===== config.mk =====
export PLATFORM = asap7
export DESIGN_NAME = a2d_edge_rx
export DESIGN_NICKNAME = d
export VERILOG_FILES = /design/src/rtl/a2d_edge_rx.sv
export SDC_FILE = /design/constraint.sdc
export NUM_CORES = 1
export LEC_CHECK = 0
export BUFFER_PORTS_ARGS = -buffer_cell BUFx2_ASAP7_75t_R
export CORE_MARGIN = 1.5
export CORE_UTILIZATION = 45
export CORNER = BC
export CTS_CLUSTER_SIZE = 25
export DETAILED_ROUTE_END_ITERATION = 12
export PLACE_DENSITY = 0.7
export SETUP_SLACK_MARGIN = 40.0
export SYNTH_ARGS = -nofsm -noshare
export SYNTH_HDL_FRONTEND = slang
export SYNTH_SLANG_ARGS = --single-unit

===== constraint.sdc =====
# times in ps, capacitances in fF
create_clock -name clk -period 360 [get_ports clk]
set_clock_uncertainty 5 [all_clocks]
set_input_delay 72 -clock clk [delete_from_list [all_inputs] [get_ports clk]]
set_output_delay 72 -clock clk [all_outputs]
set_load 2 [all_outputs]

===== src/rtl/a2d_edge_rx.sv =====
// Analog-to-digital edge receiver: hysteresis comparator with confirm filter, timestamped event FIFO.
// Latency: out and the event update on the clock edge that samples the confirming code.
// Backpressure: 4-entry event FIFO; a push into a full FIFO is dropped and latches evt_ovf.
// Optional macro A2D_XFLAG_EN adds the indeterminate-band watchdog driving x_flag.
module a2d_edge_rx #(
  parameter int CODE_W    = 12,
  parameter int VTH_HI    = 2048,
  parameter int VTH_LO    = 1024,
  parameter int CONFIRM   = 2,
  parameter int TS_W      = 16,
  parameter int INIT_V    = 0,
  parameter int X_TIMEOUT = 8
) (
  input  logic              clk,
  input  logic              rst,
  input  logic              smp_valid,
  input  logic [CODE_W-1:0] smp_code,
  output logic              out,
  output logic              evt_valid,
  input  logic              evt_ready,
  output logic              evt_level,
  output logic [TS_W-1:0]   evt_ts,
  output logic              evt_ovf,
  output logic              x_flag
);

  localparam logic [CODE_W-1:0] HI_C    = CODE_W'(VTH_HI);
  localparam logic [CODE_W-1:0] LO_C    = CODE_W'(VTH_LO);
  localparam logic [3:0]        CNT_CFM = 4'(CONFIRM);

  typedef enum logic [1:0] {LOW, RISE_PEND, HIGH, FALL_PEND} state_t;

  typedef struct packed {
    logic            level;
    logic [TS_W-1:0] ts;
  } evt_t;

  state_t          state_q;
  logic [3:0]      cnt_q;
  logic [3:0]      cnt_d;
  logic            out_q;
  logic [TS_W-1:0] ts_q;
  logic            is_hi;
  logic            is_lo;
  logic            rise_cfm;
  logic            fall_cfm;
  logic            push;

  evt_t            mem_q [4];
  logic [1:0]      wr_ptr_q;
  logic [1:0]      rd_ptr_q;
  logic [2:0]      fill_q;
  logic            ovf_q;
  logic            full;
  logic            pop;
  logic            push_ok;

  // Threshold compares and detection of the sample that completes a confirmed transition
  always_comb begin
    is_hi    = (smp_code >= HI_C);
    is_lo    = (smp_code <= LO_C);
    cnt_d    = cnt_q + 4'd1;
    rise_cfm = 1'b0;
    fall_cfm = 1'b0;
    if (smp_valid) begin
      rise_cfm = is_hi && (((state_q == LOW) && (CONFIRM == 1)) ||
                           ((state_q == RISE_PEND) && (cnt_d == CNT_CFM)));
      fall_cfm = is_lo && (((state_q == HIGH) && (CONFIRM == 1)) ||
                           ((state_q == FALL_PEND) && (cnt_d == CNT_CFM)));
    end
    push = rise_cfm || fall_cfm;
  end

  // Level FSM with confirm counter; out is registered alongside the state
  always_ff @(posedge clk) begin
    if (rst) begin
      state_q <= (INIT_V != 0) ? HIGH : LOW;
      cnt_q   <= 4'd0;
      out_q   <= (INIT_V != 0);
    end else if (smp_valid) begin
      case (state_q)
        LOW: begin
          if (rise_cfm) begin
            state_q <= HIGH;
            out_q   <= 1'b1;
            cnt_q   <= 4'd0;
          end else if (is_hi) begin
            state_q <= RISE_PEND;
            cnt_q   <= 4'd1;
          end
        end
        RISE_PEND: begin
          if (rise_cfm) begin
            state_q <= HIGH;
            out_q   <= 1'b1;
            cnt_q   <= 4'd0;
          end else if (is_hi) begin
            cnt_q   <= cnt_d;
          end else begin
            state_q <= LOW;
            cnt_q   <= 4'd0;
          end
        end
        HIGH: begin
          if (fall_cfm) begin
            state_q <= LOW;
            out_q   <= 1'b0;
            cnt_q   <= 4'd0;
          end else if (is_lo) begin
            state_q <= FALL_PEND;
            cnt_q   <= 4'd1;
          end
        end
        default: begin
          if (fall_cfm) begin
            state_q <= LOW;
            out_q   <= 1'b0;
            cnt_q   <= 4'd0;
          end else if (is_lo) begin
            cnt_q   <= cnt_d;
          end else begin
            state_q <= HIGH;
            cnt_q   <= 4'd0;
          end
        end
      endcase
    end
  end

  assign out = out_q;

  // Free-running timestamp, wraps naturally at 2^TS_W
  always_ff @(posedge clk) begin
    if (rst) ts_q <= '0;
    else     ts_q <= ts_q + 1'b1;
  end

  assign full      = (fill_q == 3'd4);
  assign evt_valid = (fill_q != 3'd0);
  assign pop       = evt_valid && evt_ready;
  // A full FIFO still accepts a push when the head leaves in the same cycle
  assign push_ok   = push && (!full || pop);

  // FIFO pointers, occupancy and sticky overflow
  always_ff @(posedge clk) begin
    if (rst) begin
      wr_ptr_q <= 2'd0;
      rd_ptr_q <= 2'd0;
      fill_q   <= 3'd0;
      ovf_q    <= 1'b0;
    end else begin
      if (push_ok) wr_ptr_q <= wr_ptr_q + 2'd1;
      if (pop)     rd_ptr_q <= rd_ptr_q + 2'd1;
      fill_q <= fill_q + {2'b00, push_ok} - {2'b00, pop};
      if (push && !push_ok) ovf_q <= 1'b1;
    end
  end

  // Event storage; contents are don't-care until written, so no reset
  always_ff @(posedge clk) begin
    if (push_ok) mem_q[wr_ptr_q] <= '{level: rise_cfm, ts: ts_q};
  end

  assign evt_level = mem_q[rd_ptr_q].level;
  assign evt_ts    = mem_q[rd_ptr_q].ts;
  assign evt_ovf   = ovf_q;

`ifdef A2D_XFLAG_EN
  localparam logic [7:0] XT_C = 8'(X_TIMEOUT);

  logic [7:0] xcnt_q;
  logic [7:0] xcnt_d;
  logic       x_flag_q;
  logic       in_band;

  assign in_band = !is_hi && !is_lo;
  assign xcnt_d  = (xcnt_q == 8'hFF) ? 8'hFF : xcnt_q + 8'd1;

  // Saturating run-length of in-band samples; any valid out-of-band sample clears it
  always_ff @(posedge clk) begin
    if (rst) begin
      xcnt_q   <= 8'd0;
      x_flag_q <= 1'b0;
    end else if (smp_valid) begin
      if (in_band) begin
        xcnt_q   <= xcnt_d;
        x_flag_q <= x_flag_q || (xcnt_d >= XT_C);
      end else begin
        xcnt_q   <= 8'd0;
        x_flag_q <= 1'b0;
      end
    end
  end

  assign x_flag = x_flag_q;
`else
  assign x_flag = 1'b0;
`endif

endmodule

==> Word level (Yosys, flattened, before mapping) <==
Memories as Yosys holds them, arrays and structs flattened. A register that Yosys moved wholly into a read port is not among the register bits.
Index checks and enable logic that the tools add are counted.
{ "totals": {"n_memories": 1, "ram_bits": 68, "reg_bits": 31} }
{ "mem_list": {"columns": ["memory", "depth", "width", "read_ports", "rd_clocked_by_memory_dff", "wr", "line_no", "source"], "rows": [
  ["mem_q", 4, 17, 1, 1, 1, "49", "evt_t mem_q [4];"]
]} }
{ "op_classes": {"muxes": 27, "n_eq_ne": 10, "reduce_logical": 18, "n_lt_le_gt_ge": 2, "add_sub_neg": 6} }
{ "op_table": {"columns": ["op", "count"], "rows": [
  ["2-to-1 mux 4 bit", 8],
  ["2-to-1 mux 2 bit", 10],
  ["adder 16 x 1 -> 16 bit, second input constant", 1],
  ["greater-or-equal comparator 12 bit, second input constant", 1],
  ["less-or-equal comparator 12 x 11 -> 1 bit, second input constant", 1],
  ["case mux 4 bit (3 select lines)", 1],
  ["inequality test 3 bit, second input constant", 3],
  ["logical AND 1 bit", 7],
  ["2-to-1 mux 1 bit", 7],
  ["case mux 2 bit (3 select lines)", 1],
  ["AND reduction 3 bit", 2],
  ["inequality test 5 x 1 -> 1 bit, second input constant", 1],
  ["AND reduction 5 bit", 1],
  ["adder 2 x 1 -> 2 bit, second input constant", 2],
  ["adder 4 x 1 -> 4 bit, second input constant", 1],
  ["== test 2 bit, second input constant", 2],
  ["== test 4 x 2 -> 1 bit, second input constant", 1],
  ["adder 3 x 1 -> 3 bit", 1],
  ["== test 3 bit, second input constant", 1],
  ["nonzero test 3 bit", 1],
  ["subtractor 3 x 1 -> 3 bit", 1],
  ["== test 2 x 1 -> 1 bit, second input constant", 1],
  ["logical NOT 1 bit", 2],
  ["logical NOT 2 bit", 1],
  ["4 further kinds", 5]
]} }

==> Depth between registers and ports, before layout <==
Gate-level depths: netlist (run 1).
{ "depth": {"depth_word": 9, "mapped_depth": 12, "mapped_depth_nobuf": 9} }

==> Least setup slack after synthesis (run 1) <==
Ideal clock, no wire load.
{ "synth_timing": {"path_type": "in2reg", "startpoint": "in smp_code[1]", "endpoint": "reg fill_q[2]", "n_path_buf": 3, "path_stages": 12, "required_ps": 340.0, "setup_slack_ps": 25.2, "setup_ps": 15.0, "arrival_time_ps": 314.8, "path_cell_list": "OR4x1 -> OR4x1 -> BUFx6f -> AOI21x1 -> BUFx2 -> BUFx2 -> AND3x1 -> OAI21x1 -> FAx1 -> XOR2x2 -> XNOR2x2 -> AND2x2"} }
{ "synth_via": {"elab_chain_len": 7, "word_cells_on_any_way": 10, "classes_between": "2 x add/sub; 2 x order compare; 2 x mux; 4 x reduce/logical"} }
{ "synth_lines": {"columns": ["item", "line_no", "source"], "rows": [
  ["from (decl)", "17", "input logic [CODE_W-1:0] smp_code,"],
  ["greater-or-equal comparator 12 bit / less-or-equal comparator 12 x 11 -> 1 bit (equally long branches)", "60, 61", null],
  ["logical AND 1 bit, on equally long branches", "66, 68", null],
  ["2-to-1 mux 1 bit", "65", "if (smp_valid) begin"],
  ["logical OR 1 bit (*)", "71", "push = rise_cfm || fall_cfm;"],
  ["logical AND 1 bit (*)", "142", "assign push_ok = push && (!full || pop);"],
  ["adder 3 x 1 -> 3 bit (*)", "154", "fill_q <= fill_q + {2'b00, push_ok} - {2'b00, pop};"],
  ["subtractor 3 x 1 -> 3 bit (*)", "154", null],
  ["to (signal assigned)", "154", null],
  ["to (decl)", "52", "logic [2:0] fill_q;"]
]} }
Mark *: on every way between the ends. The rest lies on a longest branch, timed or not.
A chain may end at the register's enable or synchronous reset.

==> impl.org, run 1 <==
** Finish
- The layout has ~800 filler cells.
- Nets@finish :: 579
- Number of cells in the finished layout apart from fillers :: 659
- Final standard cell utilization of the core :: 0.484
- Post-route cell area :: 76.0 um2
- Compared with the post-synthesis result, the final layout area differs by 4.72%.
- Commonest cells after routing, fill and taps aside :: 100 x DFFHQNx1_ASAP7_75t_R, 69 x AOI21x1_ASAP7_75t_R, 67 x AND4x1_ASAP7_75t_R, 51 x INVx1_ASAP7_75t_R, 40 x AO21x1_ASAP7_75t_R
- Most common library cell in the layout ignoring fill and taps :: DFFHQNx1_ASAP7_75t_R
- Diode count :: 0
- Of the cells placed in the final design, the portion with a size suffix greater than 1 is 0.229.

** Power and ir drop
- The share of total power dissipated in combinational logic is 0.296.
- For this design the static power due to leakage is 48.2 nW.
- Internal power comes to 0.720 mW.
- Power, Total :: 1.03 mW
- NetSw :: 0.314 mW
- Across the VDD grid, the largest voltage drop is approximately 4.7 mV.
- Power Dens Cells :: 13600 nW/um2
- Relative contribution of sequential cells to total power :: 0.481
- Of the total power, the share spent switching nets is 0.303.
- Of the total power, the clock network draws 0.223.

** Routing
- Drt via density :: 7.36
- The detailed router finished its first iteration with 160 violations.
- Post-DRT Antenna Nets :: 0
- Summed over all layers, the routed wires come to 1.35 mm.
- The pre-antenna-repair detailed-routing pass consisted of 4 iterations.
- Vias :: just under 5000
- Routed WL per cell :: about 2 um
- Remaining DRCs :: 0

** GRT
- For this run, the total global-route usage over all layers was measured as 0.0684.
- Grt total ovfl :: 0
- Global routing usage on M2 :: 0.154
- The via count of the first global-routing pass was 4637.
- The first global-routing pass estimated 2.19 mm of wire.
- M3 track demand over resource :: 0.139
- Most used routing layer in global routing :: M2
- Entering global routing, the biggest net connects between 70 and 80 pins.
- M4 GRT Util :: 0.0257

** Placement
- Final weighted congestion in routability-driven placement :: about 0.54
- Detailed placement finished with a half-perimeter wire length of 887 um.
- Post-detailed-placement cell area :: 74.4 um2
- Once placement completed, the tool counted placed cells totaling 643.
- # port buffers :: 35

** Critical path
- Highest fanout seen on the critical path :: 68
- The worst setup path is captured at a primary output.
- Data required time of the worst path :: roughly 280 ps
- Critical path startpoint category :: flip-flop
- At the worst endpoint, the arrival time is 218 ps.
- Kind of critical path :: flip-flop to primary output

** STA
- Headroom to the max-slew limit came out at 0.423.
- For the pin with the worst max-slew slack, the measured transition is 185 ps.
- Setup violations remaining at the end of the flow were counted as 0.
- The worst path needs 295 ps of the cycle, external delays included.
- Number of hold-slack violations in the final timing report :: 0
- Share of the clock period used by the worst path after layout :: 0.820
- Setup TNS :: 0 ps
- The final count of pins violating max slew was 0.
- Setup repair after global routing missed its margin :: false
- Maximum operating frequency :: between 3000 and 4000 MHz

** Clocking
- Num Clock Sinks :: a little over 100
- The tree is rooted in a BUFx4_ASAP7_75t_R.
- TritonCTS built the clock tree.
- CTS built an H-tree with a depth of 3.
- Number of buffers inserted during clock tree synthesis :: 9
- After clock tree synthesis, the flow added hold-fix buffers numbering 0.
- Clock-pin slew was measured on the worst setup and hold paths at 20 ps.
- The longest clock path from root to sink contains 2 buffers.
- Clock latency on the worst-skew pair, taken at its later pin, is about 50 ps.

** Synth
- FF+latch count, synth :: 101
- Post-synthesis net count :: between 500 and 600
- Count of warnings emitted by yosys :: 1
- Netlist Area Pre-Place :: roughly 73 um2
- Instance count of the mapped netlist :: approximately 560
- Avg Cell Area, Syn :: 0.130 um2
- Sequential share of the synthesized area :: 0.406
- Number of library cell types mapped by synthesis :: 33

** Die
- Initial core utilization :: 0.462
- # IOs :: 37
- The core region is roughly 160 um2.
- Height of the chip :: 15.7 um
- The die covers about 250 um2.
- Horizontal extent of the die :: 15.7 um
- Number of placement rows :: 46

** Run
- Max-cap violations in this run came to 0.

** Worst hold path
- The tightest min-delay check is of the input pin to flip-flop type.

** Outcome
- Outcome :: finished, final reports clean
## stage by stage
step | hold WS, ps | setup WS, ps
6_report | 28.1 | 64.7
3_5_place_dp | 31.3 | 38.8
2_1_floorplan | 30.2 | 39.2
3_3_place_gp | 30.8 | 43.2
4_1_cts | 26.6 | 40.4
5_1_grt | 26.6 | 54.8
## worst paths after layout
kind / start / end / slack (ps) / cells after the start
worst max-delay path: flip-flop / evt_ts[15] / 65 / 4
worst min-delay path: rst / state_q[0] / 28 / 2
worst max register to register: fill_q[0] / mem_q[0][2] / 89 / 6
worst min register to register: mem_q[0][14] / mem_q[0][14] / 31 / 1
## cells by family (layout without fill, tap and decap cells)
logic type      Yosys count  count (layout)  synth area share
buf+inv                 105             115            0.0945
simple gates            189             189             0.249
compound gates          152             152             0.230
other cells               1               1          0.000603
fa+ha+maj                 1               1           0.00281
flops                   101             101             0.406
xor+xnor                  8               8            0.0177
## cells in the mapped netlist, drive strengths merged
library cell	n	area, um2
XNOR2	1	0.160
OR5	4	0.467
NOR2	21	1.84
OAI21	9	1.05
OA211	20	2.33
BUF	53	4.58
DFFHQN	101	29.5
AND2	17	1.49
AOI21	69	8.05
OR3	12	1.06
TIELO	1	0.0437
AND5	4	0.467
OA21	9	0.919
AO221	2	0.292
NAND3	1	0.160
AO31	1	0.233
AO21	41	3.60
OR4	11	1.12
AOI211	1	0.175
AND4	67	6.84
FA	1	0.204
OR2	6	0.525
NAND2	29	2.60
AND3	17	1.50
XOR2	7	1.12
INV	52	2.27
## sequential cells by signal (all words and copies together) (netlist names), named ones only
register	cells
rd_ptr_q	2
mem_q	68
fill_q	3
cnt_q	4
ts_q	16
out	1
evt_ovf	1
wr_ptr_q	2
state_q	2
## cell type report
cell class,count,area (um2),area share
repair buffers,47,3.72,0.0489
well taps,92,2.68,0.0353
clock inverters,2,0.204,0.00269
tie cells,1,0.0437,0.000576
flip-flops and latches,101,29.5,0.388
clock buffers,14,1.37,0.0180
multi-input cells,350,36.2,0.476
inverters,52,2.29,0.0301
## power groups by stage
stage	sequential (mW)	clock [mW]	combinational, mW
5_1_grt	0.499	0.244	0.321
6_report	0.497	0.231	0.306
4_1_cts	0.498	0.233	0.309
2_1_floorplan	0.510	0	0.243
3_5_place_dp	0.515	0	0.309
3_3_place_gp	0.515	0	0.306
## repair_timing
item	CTS	global route
endpoints found under the setup margin	0	17
setup buffers	0	0
resized for setup	0	1
## worst max-delay path: stages, from the launching register on
cell and delay, ps:
DFFHQNx2_ASAP7_75t_R 44, BUFx6f_ASAP7_75t_R 32, OA211x2_ASAP7_75t_R 41, AO21x1_ASAP7_75t_R 16, BUFx2_ASAP7_75t_R 15
## per-layer routing
metal / share of wire / wire (um)
M2: 0.41 / 548
M3: 0.50 / 674
M4: 0.081 / 109
M5: 0.013 / 18
M6: 0 / 0
M7: 0 / 0
Note: power is estimated with default switching activity, not from simulation.
==> run 2: changes to the inputs <==
==> constraint.sdc (replaced) <==
# times in ps, capacitances in fF
create_clock -name clk -period 290 [get_ports clk]
set_clock_uncertainty 5 [all_clocks]
set_input_delay 58 -clock clk [delete_from_list [all_inputs] [get_ports clk]]
set_output_delay 58 -clock clk [all_outputs]
set_load 2 [all_outputs]
==> run 2 against run 1 <==
Compared with the run above: first-iteration DRC count is 18% lower; critical path type unchanged; largest power group unchanged; combinational power is 40% higher; via count is 2.9% higher; global-route usage is 0.14 points higher; clock power is 70% higher; wire length is 4.7% higher; non-clock buffer count is 16 higher; total power is 39% higher; sequential power is 24% higher; critical endpoint is now evt_level.
==> impl.org, run 2 (synthesized netlist as in run 1, its figures left out) <==
** Outcome
- Outcome :: finished, final reports clean

** GRT
- The overall routing resource usage is 0.0698 (+0.00141).
- Number of global-route vias before repair :: 4524 (-2.4%)
- The wire length of the first global-routing pass was 2.22 mm (+1.1%).
- The pin count of the biggest net entering global routing is 74 (unchanged).
- Grt total ovfl :: 0 (unchanged)

** Placement
- The half-perimeter wire length of the detailed placement result was 858 um (-3.2%).
- The number of buffer cells added on primary ports was 35 (unchanged).
- Placement Setup Slack :: -0.361 ps (-39.2 ps)
- Final weighted congestion in routability-driven placement :: 0.523 (-3.7%)
- Cell count after placement :: 647 (+0.62%)

** Finish
- Biggest regs :: mem_q: 68 flops, ts_q: 16 flops, cnt_q: 4 flops
- Commonest cells after routing, fill and taps aside :: 99 x DFFHQNx1_ASAP7_75t_R, 69 x AOI21x1_ASAP7_75t_R, 67 x AND4x1_ASAP7_75t_R, 51 x INVx1_ASAP7_75t_R, 40 x AO21x1_ASAP7_75t_R
- Ranked by flip-flop count, first place goes to mem_q.
- Leaving out fill and tap cells, the most frequent cell in the layout is DFFHQNx1_ASAP7_75t_R.
- Number of cells in the finished layout apart from fillers :: 675 (+2.4%)
- The share of the core filled with cells came to 0.509 (+0.0250).
- Area occupied by registers :: 29.5 um2 (about the same)
- Fraction of layout cells with a size suffix above 1 :: 0.254 (+0.0246)
- From synthesis to final layout, the design area changed by 10.1%.
- Combined area of the multi-input logic cells :: 36.3 um2 (+0.16%)
- The flip-flop count of the largest register after layout is 68 (unchanged).
- Nets@finish :: 595 (+2.8%)
- The fill cell instance count of the final layout is 755 (-6.1%).
- Diode count :: 0 (unchanged)

** Critical path
- The critical path in this run is classified as flip-flop to primary output.
- The biggest fanout along the worst timing path came to 7 (-90%).
- Critical path startpoint category :: flip-flop
- Crit path max-delay cell type :: DFFHQNx2_ASAP7_75t_R
- CP Capture Type :: primary output
- The worst endpoint required time is 227 ps (-56 ps).
- The largest stage delay on the critical path was 44 ps (about the same).
- CP Cell Sequence :: BUFx6f, BUFx16f, NAND2x1, OA211x2, AO21x1, BUFx3
- The arrival time reported for the critical path endpoint is 200 ps (-19 ps).

** Clocking
- Clock slew at reported path FFs :: 23 ps (+3 ps)
- The number of CTS-inserted buffers came to 9 (unchanged).
- The number of clock sinks was 101 (unchanged).
- Clk Latency, worst-skew pair :: 51 ps (about the same)
- CTS tree :: done
- The H-tree depth reported by CTS is 3 (unchanged).
- The maximum buffer depth of the clock tree was 2 (unchanged).
- CTS placed an instance of BUFx4_ASAP7_75t_R at the clock tree root.

** Power and ir drop
- Maximum ir drop on the vdd rail :: 3.84 mV (-18%)
- The static leakage was 54.9 nW (+14%).
- The power consumption is 1.44 mW (+39%).
- The power density over the cells came to 18000 nW/um2 (+32%).

** STA
- The actual slew at the worst max-slew pin was 142 ps (-42.4 ps).
- For the finished layout, the period the worst path requires is 263 ps.
- Max Transition Viols Final :: 0 (unchanged)
- The post-layout worst setup margin came to 27.5 ps (-37.3 ps).
- The final hold violation count is 0 (unchanged).
- Derived from the worst setup path, the maximum achievable clock frequency is between 3000 and 4000 MHz.
- In the finished design, the share of the clock period the worst path needs comes to 0.905.
- The count of final setup violators was 0 (unchanged).
- The final hold slack came to 13.1 ps (-15.0 ps).
- Setup repair after global routing could not meet its margin everywhere.
- Worst slew margin :: 0.556 (+0.132)

** Routing
- The number of design-rule violations left by the first detailed-router iteration was 131 (-18%).
- The remaining design rule violation count is 0 (unchanged).
- The routed via count divided by cell count was 7.39 (+0.47%).
- Vias :: 4988 (+2.9%)
- The wire length per cell after detailed routing is 2.09 um (+2.2%).
- The total wire length is 1.41 mm (+4.7%).
- The remaining antenna violation count came to 0 (unchanged).
- Number of detailed-route iterations in the first pass :: 4 (unchanged)

** Die
- Number of placement rows :: 46 (unchanged)
- The floorplan die height is 15.7 um (unchanged).
- Area of the core region :: 157 um2 (unchanged)
- Total die area :: 246 um2 (unchanged)
- The starting utilization of the core area was 0.462 (unchanged).
- Horizontal extent of the die :: 15.7 um (unchanged)
- # IOs :: 37 (unchanged)

** Run
- Number of max-cap violations :: 0 (unchanged)

** Worst hold path
- Min-Delay Path Class :: input pin to flip-flop
==> run 2: cell count changes in the layout (fill, tap and decap cells not counted), moves of 2 or more <==
cell,change
BUFx12f_ASAP7_75t_R,+4
BUFx2_ASAP7_75t_R,-20
BUFx24_ASAP7_75t_R,+2
BUFx3_ASAP7_75t_R,+20
BUFx6f_ASAP7_75t_R,+7
==> run 2: area by class of cell <==
| type | count | share of cell area |
|---|---|---|
| clock inverters | 4 | 0.00474 |
| multi-input cells | 350 | 0.454 |
| tie cells | 1 | 0.000547 |
| inverters | 52 | 0.0286 |
| repair buffers | 63 | 0.0843 |
| flip-flops and latches | 101 | 0.369 |
| clock buffers | 12 | 0.0254 |
| well taps | 92 | 0.0336 |
==> run 2: repair_timing <==
| item | in CTS | in global routing |
|---|---|---|
| hold endpoints to repair | 0 | 0 |
| pin swaps | 2 | 5 |
| endpoints found under the setup margin | 18 | 18 |
| setup buffers | 2 | 4 |
| hold buffers | 0 | 0 |
| resized for setup | 32 | 3 |
| gates cloned | 5 | 1 |
==> run 2: layer usage <==
layer / GRT usage / vias up / share of wire / routed length (um)
M7: 0 / - / 0 / 0
M6: 0 / 0 / 0 / 0
M5: 0.0193 / 0 / 0.017 / 24
M4: 0.0211 / 31 / 0.086 / 121
M3: 0.142 / 214 / 0.51 / 723
M2: 0.155 / 2748 / 0.39 / 545
M1: - / 1995 / - / -
==> run 2: report_power, final <==
| group | internal (mW) | total (mW) | leakage, nW | switching [mW] |
|---|---|---|---|---|
| Combinational | 0.238 | 0.429 | 38.5 | 0.191 |
| Clock | 0.200 | 0.392 | 2.12 | 0.192 |
| Sequential | 0.585 | 0.616 | 14.3 | 0.0310 |
==> run 2: metrics by stage <==
stage / area (um2) / TNS [ps]
after floorplan: 72.6 / -16.8
after global placement: 75.0 / 0
after detailed placement: 75.0 / -0.361
after CTS: 79.3 / 0
after global routing: 79.9 / 0
final: 79.9 / 0
==> run 2: worst max-delay path, delay by kind of cell (launching register included) <==
kind            cells  cell delay [ps]
compound gates      2               43
buf+inv             3               54
flops               1               44
simple gates        1                6
==> run 2: final timing paths <==
path,startpoint,to,slack [ps],depth (start not counted)
worst min register to register,mem_q[3][4],mem_q[3][4],31,1
worst max-delay path,flip-flop,evt_level,27,6
worst max register to register,state_q[1],fill_q[2],46,9
worst min-delay path,rst,state_q[0],13,2
==> run 3: changes to the inputs <==
--- a/config.mk
+++ b/config.mk
@@ -5,13 +5,16 @@
 export SDC_FILE = /design/constraint.sdc
 export NUM_CORES = 1
 export LEC_CHECK = 0
+export ABC_AREA = 1
 export BUFFER_PORTS_ARGS = -buffer_cell BUFx2_ASAP7_75t_R
+export CELL_PAD_IN_SITES_DETAIL_PLACEMENT = 0
+export CELL_PAD_IN_SITES_GLOBAL_PLACEMENT = 2
 export CORE_MARGIN = 1.5
-export CORE_UTILIZATION = 45
+export CORE_UTILIZATION = 40
 export CORNER = BC
 export CTS_CLUSTER_SIZE = 25
 export DETAILED_ROUTE_END_ITERATION = 12
-export PLACE_DENSITY = 0.7
+export PLACE_DENSITY = 0.87
 export SETUP_SLACK_MARGIN = 40.0
 export SYNTH_ARGS = -nofsm -noshare
 export SYNTH_HDL_FRONTEND = slang
==> run 3 against run 2 <==
Compared with the run above: register-to-register slack better by 5 ps; critical path type unchanged; non-clock buffer count rose by 5; area after synthesis increased by 0.44%; utilization fell by 5.5 points; clock power down 23%; global-route usage is 0.21 points lower; die area up 10%.
==> impl.org, run 3 <==
** GRT
- Global-route wire length before repair :: 2.34 mm (+5.7%)
- Number of global-route vias before repair :: 4682 (+3.5%)
- The overall routing resource usage is 0.0677 (-0.00206).
- The pin count of the biggest net entering global routing was 24 (-68%).
- Grt total ovfl :: 0 (unchanged)

** Routing
- The total wire length is 1.44 mm (+2.1%).
- Remaining DRCs :: 0 (unchanged)
- Post-DRT Antenna Nets :: 0 (unchanged)
- The wire length per cell after detailed routing came to 2.02 um (-3.6%).
- The M4 wirelength from detailed routing came to 104 um (-14%).
- Drt first-iter violations :: 143 (+9.2%)
- The number of iterations in the first detailed-routing pass came to 3 (-1).
- The M2 wire length is 609 um (+12%).
- The routed via count divided by cell count came to 6.88 (-7.0%).
- The via total after detailed routing came to 4916 (-1.4%).
- Routed length on M3 :: 704 um (-2.6%)

** Synth
- The average size of a mapped cell is 0.127 um2 (-2.9%).
- Most common flop cell mapped by yosys :: DFFHQNx1_ASAP7_75t_R
- Post-synthesis net count :: 593 (+3.3%)
- The number of distinct library cells after synthesis came to 29 (-12%).
- Async SR Flop Fraction :: 0 (unchanged)
- Netlist Area Pre-Place :: 72.9 um2 (+0.44%)
- The sequential area share after synthesis came to 0.404 (-0.00179).
- FF+latch count, synth :: 101 (unchanged)
- The cell count after synthesis came to 576 (+3.4%).
- Most instantiated cells after synthesis :: 147 x AO21x1_ASAP7_75t_R, 101 x DFFHQNx1_ASAP7_75t_R, 60 x OAI21x1_ASAP7_75t_R, 55 x NAND2x1_ASAP7_75t_R, 45 x INVx1_ASAP7_75t_R
- The number of warnings printed during yosys synthesis was 1 (unchanged).
- Top cells by area in the synthesized netlist :: DFFHQNx1_ASAP7_75t_R 40%, AO21x1_ASAP7_75t_R 18%, OAI21x1_ASAP7_75t_R 9.6%
- The area fraction of the dominant cell type after synthesis was 0.404 (-0.00179).
- By instance count, the leading cell after synthesis is AO21x1_ASAP7_75t_R.
- The largest total area in the synthesized netlist belongs to DFFHQNx1_ASAP7_75t_R.

** Clocking
- Clock slew at reported path FFs :: 21 ps (-2 ps)
- The H-tree depth reported by CTS came to 3 (unchanged).
- The number of clock sinks is 101 (unchanged).
- Longest Clk Path Bufs :: 2 (unchanged)
- CTS tree :: done
- The insertion delay of the later-clocked pin in the worst-skew pair is 49 ps (-2 ps).
- The number of CTS-inserted buffers came to 9 (unchanged).
- The tree is rooted in a BUFx4_ASAP7_75t_R.

** Placement
- The number of buffer cells added on primary ports is 35 (unchanged).
- The half-perimeter wire length of the detailed placement result came to 986 um (+15%).
- Post-detailed-placement cell area :: 77.3 um2 (+3.1%)
- Final weighted congestion in routability-driven placement :: 0.530 (+1.3%)

** Finish
- More flip-flops sit in one register than any other, and that register is mem_q.
- Diode count :: 0 (unchanged)
- Most common library cell in the layout ignoring fill and taps :: AO21x1_ASAP7_75t_R
- The total area of multi-input combinational cells came to 38.0 um2 (+4.9%).
- The flip-flop count of the largest register after layout was 68 (unchanged).
- Area occupied by registers :: 29.5 um2 (unchanged)
- Nets@finish :: 629 (+5.7%)
- Commonest cells after routing, fill and taps aside :: 147 x AO21x1_ASAP7_75t_R, 99 x DFFHQNx1_ASAP7_75t_R, 60 x OAI21x1_ASAP7_75t_R, 54 x NAND2x1_ASAP7_75t_R, 43 x INVx1_ASAP7_75t_R
- Post-route cell area :: 80.9 um2 (+1.2%)
- The proportion of layout cells with a drive suffix above 1 came to 0.201 (-0.0529).
- In the final layout, the registers with the most flip-flops are mem_q: 68 flops, ts_q: 16 flops, cnt_q: 4 flops.
- Area delta synth->final :: 11.0%
- Filler cells :: 959 (+27%)

** STA
- Setup repair after global routing missed its margin :: true
- The final hold slack is 28.9 ps (+15.8 ps).
- The final period demand of the worst path is 254 ps (-8.40 ps).
- The summed negative setup slack over all endpoints is 0 ps (unchanged).
- # setup viols final :: 0 (unchanged)
- Maximum operating frequency :: 3940 MHz (+3.3%)
- The worst slew slack as a fraction of its limit came to 0.646 (+0.0908).
- The final count of pins violating max slew came to 0 (unchanged).
- The portion of the clock cycle consumed by the worst path in the final layout came to 0.876 (-0.0290).
- The actual slew at the worst max-slew pin was 113 ps (-29.1 ps).
- The final hold violation count was 0 (unchanged).

** Die
- The count of standard-cell rows is 49 (+6.5%).
- The width of the die was 16.5 um (+5.1%).
- Total die area :: 272 um2 (+10%)
- The starting utilization of the core area came to 0.410 (-0.0526).
- Height of the chip :: 16.5 um (+5.1%)
- # IOs :: 37 (unchanged)
- The area of the placeable core came to 178 um2 (+13%).

** Critical path
- Reg2reg setup slack :: 51 ps (+5 ps)
- Logic depth of the worst register-to-register path :: 11 (+2)
- CP Capture Type :: primary output
- Crit Reg-Reg Endpoint :: fill_q[2]
- The worst endpoint required time is 227 ps (about the same).
- Worst r2r src :: fill_q[0]
- The arrival time reported for the critical path endpoint came to 191 ps (-8 ps).
- Critical path startpoint category :: flip-flop
- Kind of critical path :: flip-flop to primary output
- Highest fanout seen on the critical path :: 17 (+10)

** Power and ir drop
- The worst-case vdd ir drop is 3.97 mV (+3.2%).
- The internal portion of total power came to 1.12 mW (+9.4%).
- The static leakage was 51.3 nW (-6.5%).
- The part of the total power dissipated in sequential elements came to 0.421 (-0.008).
- The portion of total power attributed to combinational logic was 0.396 (+0.098).
- The power density over the cells is 20300 nW/um2 (+13%).
- The net switching component of the power came to 0.518 mW (+25%).
- The fraction of power spent switching nets was 0.317 (+0.0288).
- Share of total power in the clock network :: 0.183 (-0.090)

** Worst hold path
- The worst hold path begins at rst.
- Min-Delay Path Class :: input pin to flip-flop
- Number of cells on the worst hold path :: 2 (unchanged)
- Destination of the worst hold path :: cnt_q[2]

** Outcome
- Outcome :: finished, final reports clean

** Run
- The number of maximum-capacitance constraint violations came to 0 (unchanged).
## run 3: cell count changes after synthesis, moves of 7 or more
cell and change:
AO21x1_ASAP7_75t_R +107, AND4x1_ASAP7_75t_R -66, AOI21x1_ASAP7_75t_R -57, OAI21x1_ASAP7_75t_R +51
NAND2x1_ASAP7_75t_R +27, OA211x2_ASAP7_75t_R -20, NOR2x1_ASAP7_75t_R +12, AND2x2_ASAP7_75t_R -9
INVx1_ASAP7_75t_R -7, NOR3x1_ASAP7_75t_R +7, OR3x1_ASAP7_75t_R -7
## run 3: critical path: stages, from the launching register on
cell,delay (ps)
DFFHQNx2_ASAP7_75t_R,52
BUFx10_ASAP7_75t_R,25
AO21x1_ASAP7_75t_R,18
AO21x1_ASAP7_75t_R,17
NAND2x1_ASAP7_75t_R,9
BUFx3_ASAP7_75t_R,14
## run 3: how the worst max path moves through the flow
stage                     depth (start not counted)    endpoint  slack, ps          from
after floorplan                                  13   fill_q[2]         30  smp_code[10]
after global placement                           14   fill_q[2]         20  smp_code[10]
after detailed placement                         14   fill_q[2]         18  smp_code[10]
after CTS                                         6   evt_ts[1]         35     flip-flop
after global routing                              5  evt_ts[11]         27     flip-flop
final                                             5  evt_ts[11]         36     flip-flop
## run 3: timing repair
item,in CTS,in global routing
gates cloned,3,0
hold buffers,0,0
setup buffers,4,5
gates resized for setup,33,1
pin swaps,0,2
endpoints found under the setup margin,17,49
## run 3: layout make-up
cell class,count,area share
repair buffers,68,0.0790
well taps,98,0.0353
multi-input cells,382,0.470
clock buffers,16,0.0207
tie cells,1,0.000541
flip-flops and latches,101,0.365
inverters,49,0.0296
## run 3: power by group through the flow
stage	clock network (mW)	registers (mW)	logic, mW
after floorplan	0	0.703	0.479
after global placement	0	0.709	0.591
after detailed placement	0	0.710	0.596
after CTS	0.304	0.689	0.658
after global routing	0.318	0.693	0.685
final	0.300	0.689	0.649
## run 3: layer usage
layer  global-route usage  vias to the layer above  part of all wire
M4                 0.0181                       28             0.072
M1                      -                     1996                 -
M3                  0.137                      192              0.49
M2                  0.157                     2700              0.42
M7                      0                        -                 0
M6                      0                        0                 0
M5                 0.0166                        0             0.018
## run 3: per-stage QoR
stage	worst slack (ps)	cells	util	power (mW)
after floorplan	29.5	576	-	1.18
after global placement	19.9	687	0.435	1.30
after detailed placement	17.6	687	0.435	1.31
after CTS	35.4	710	0.452	1.65
after global routing	26.9	715	0.455	1.70
final	35.9	715	0.455	1.64
## run 3: cell families after synthesis
kind of cell	count (synthesis)	synth area share
compound gates	224	0.300
xor+xnor	5	0.0110
fa+ha+maj	1	0.00280
buf+inv	92	0.0780
flops	101	0.404
other cells	1	0.000600
simple gates	152	0.204
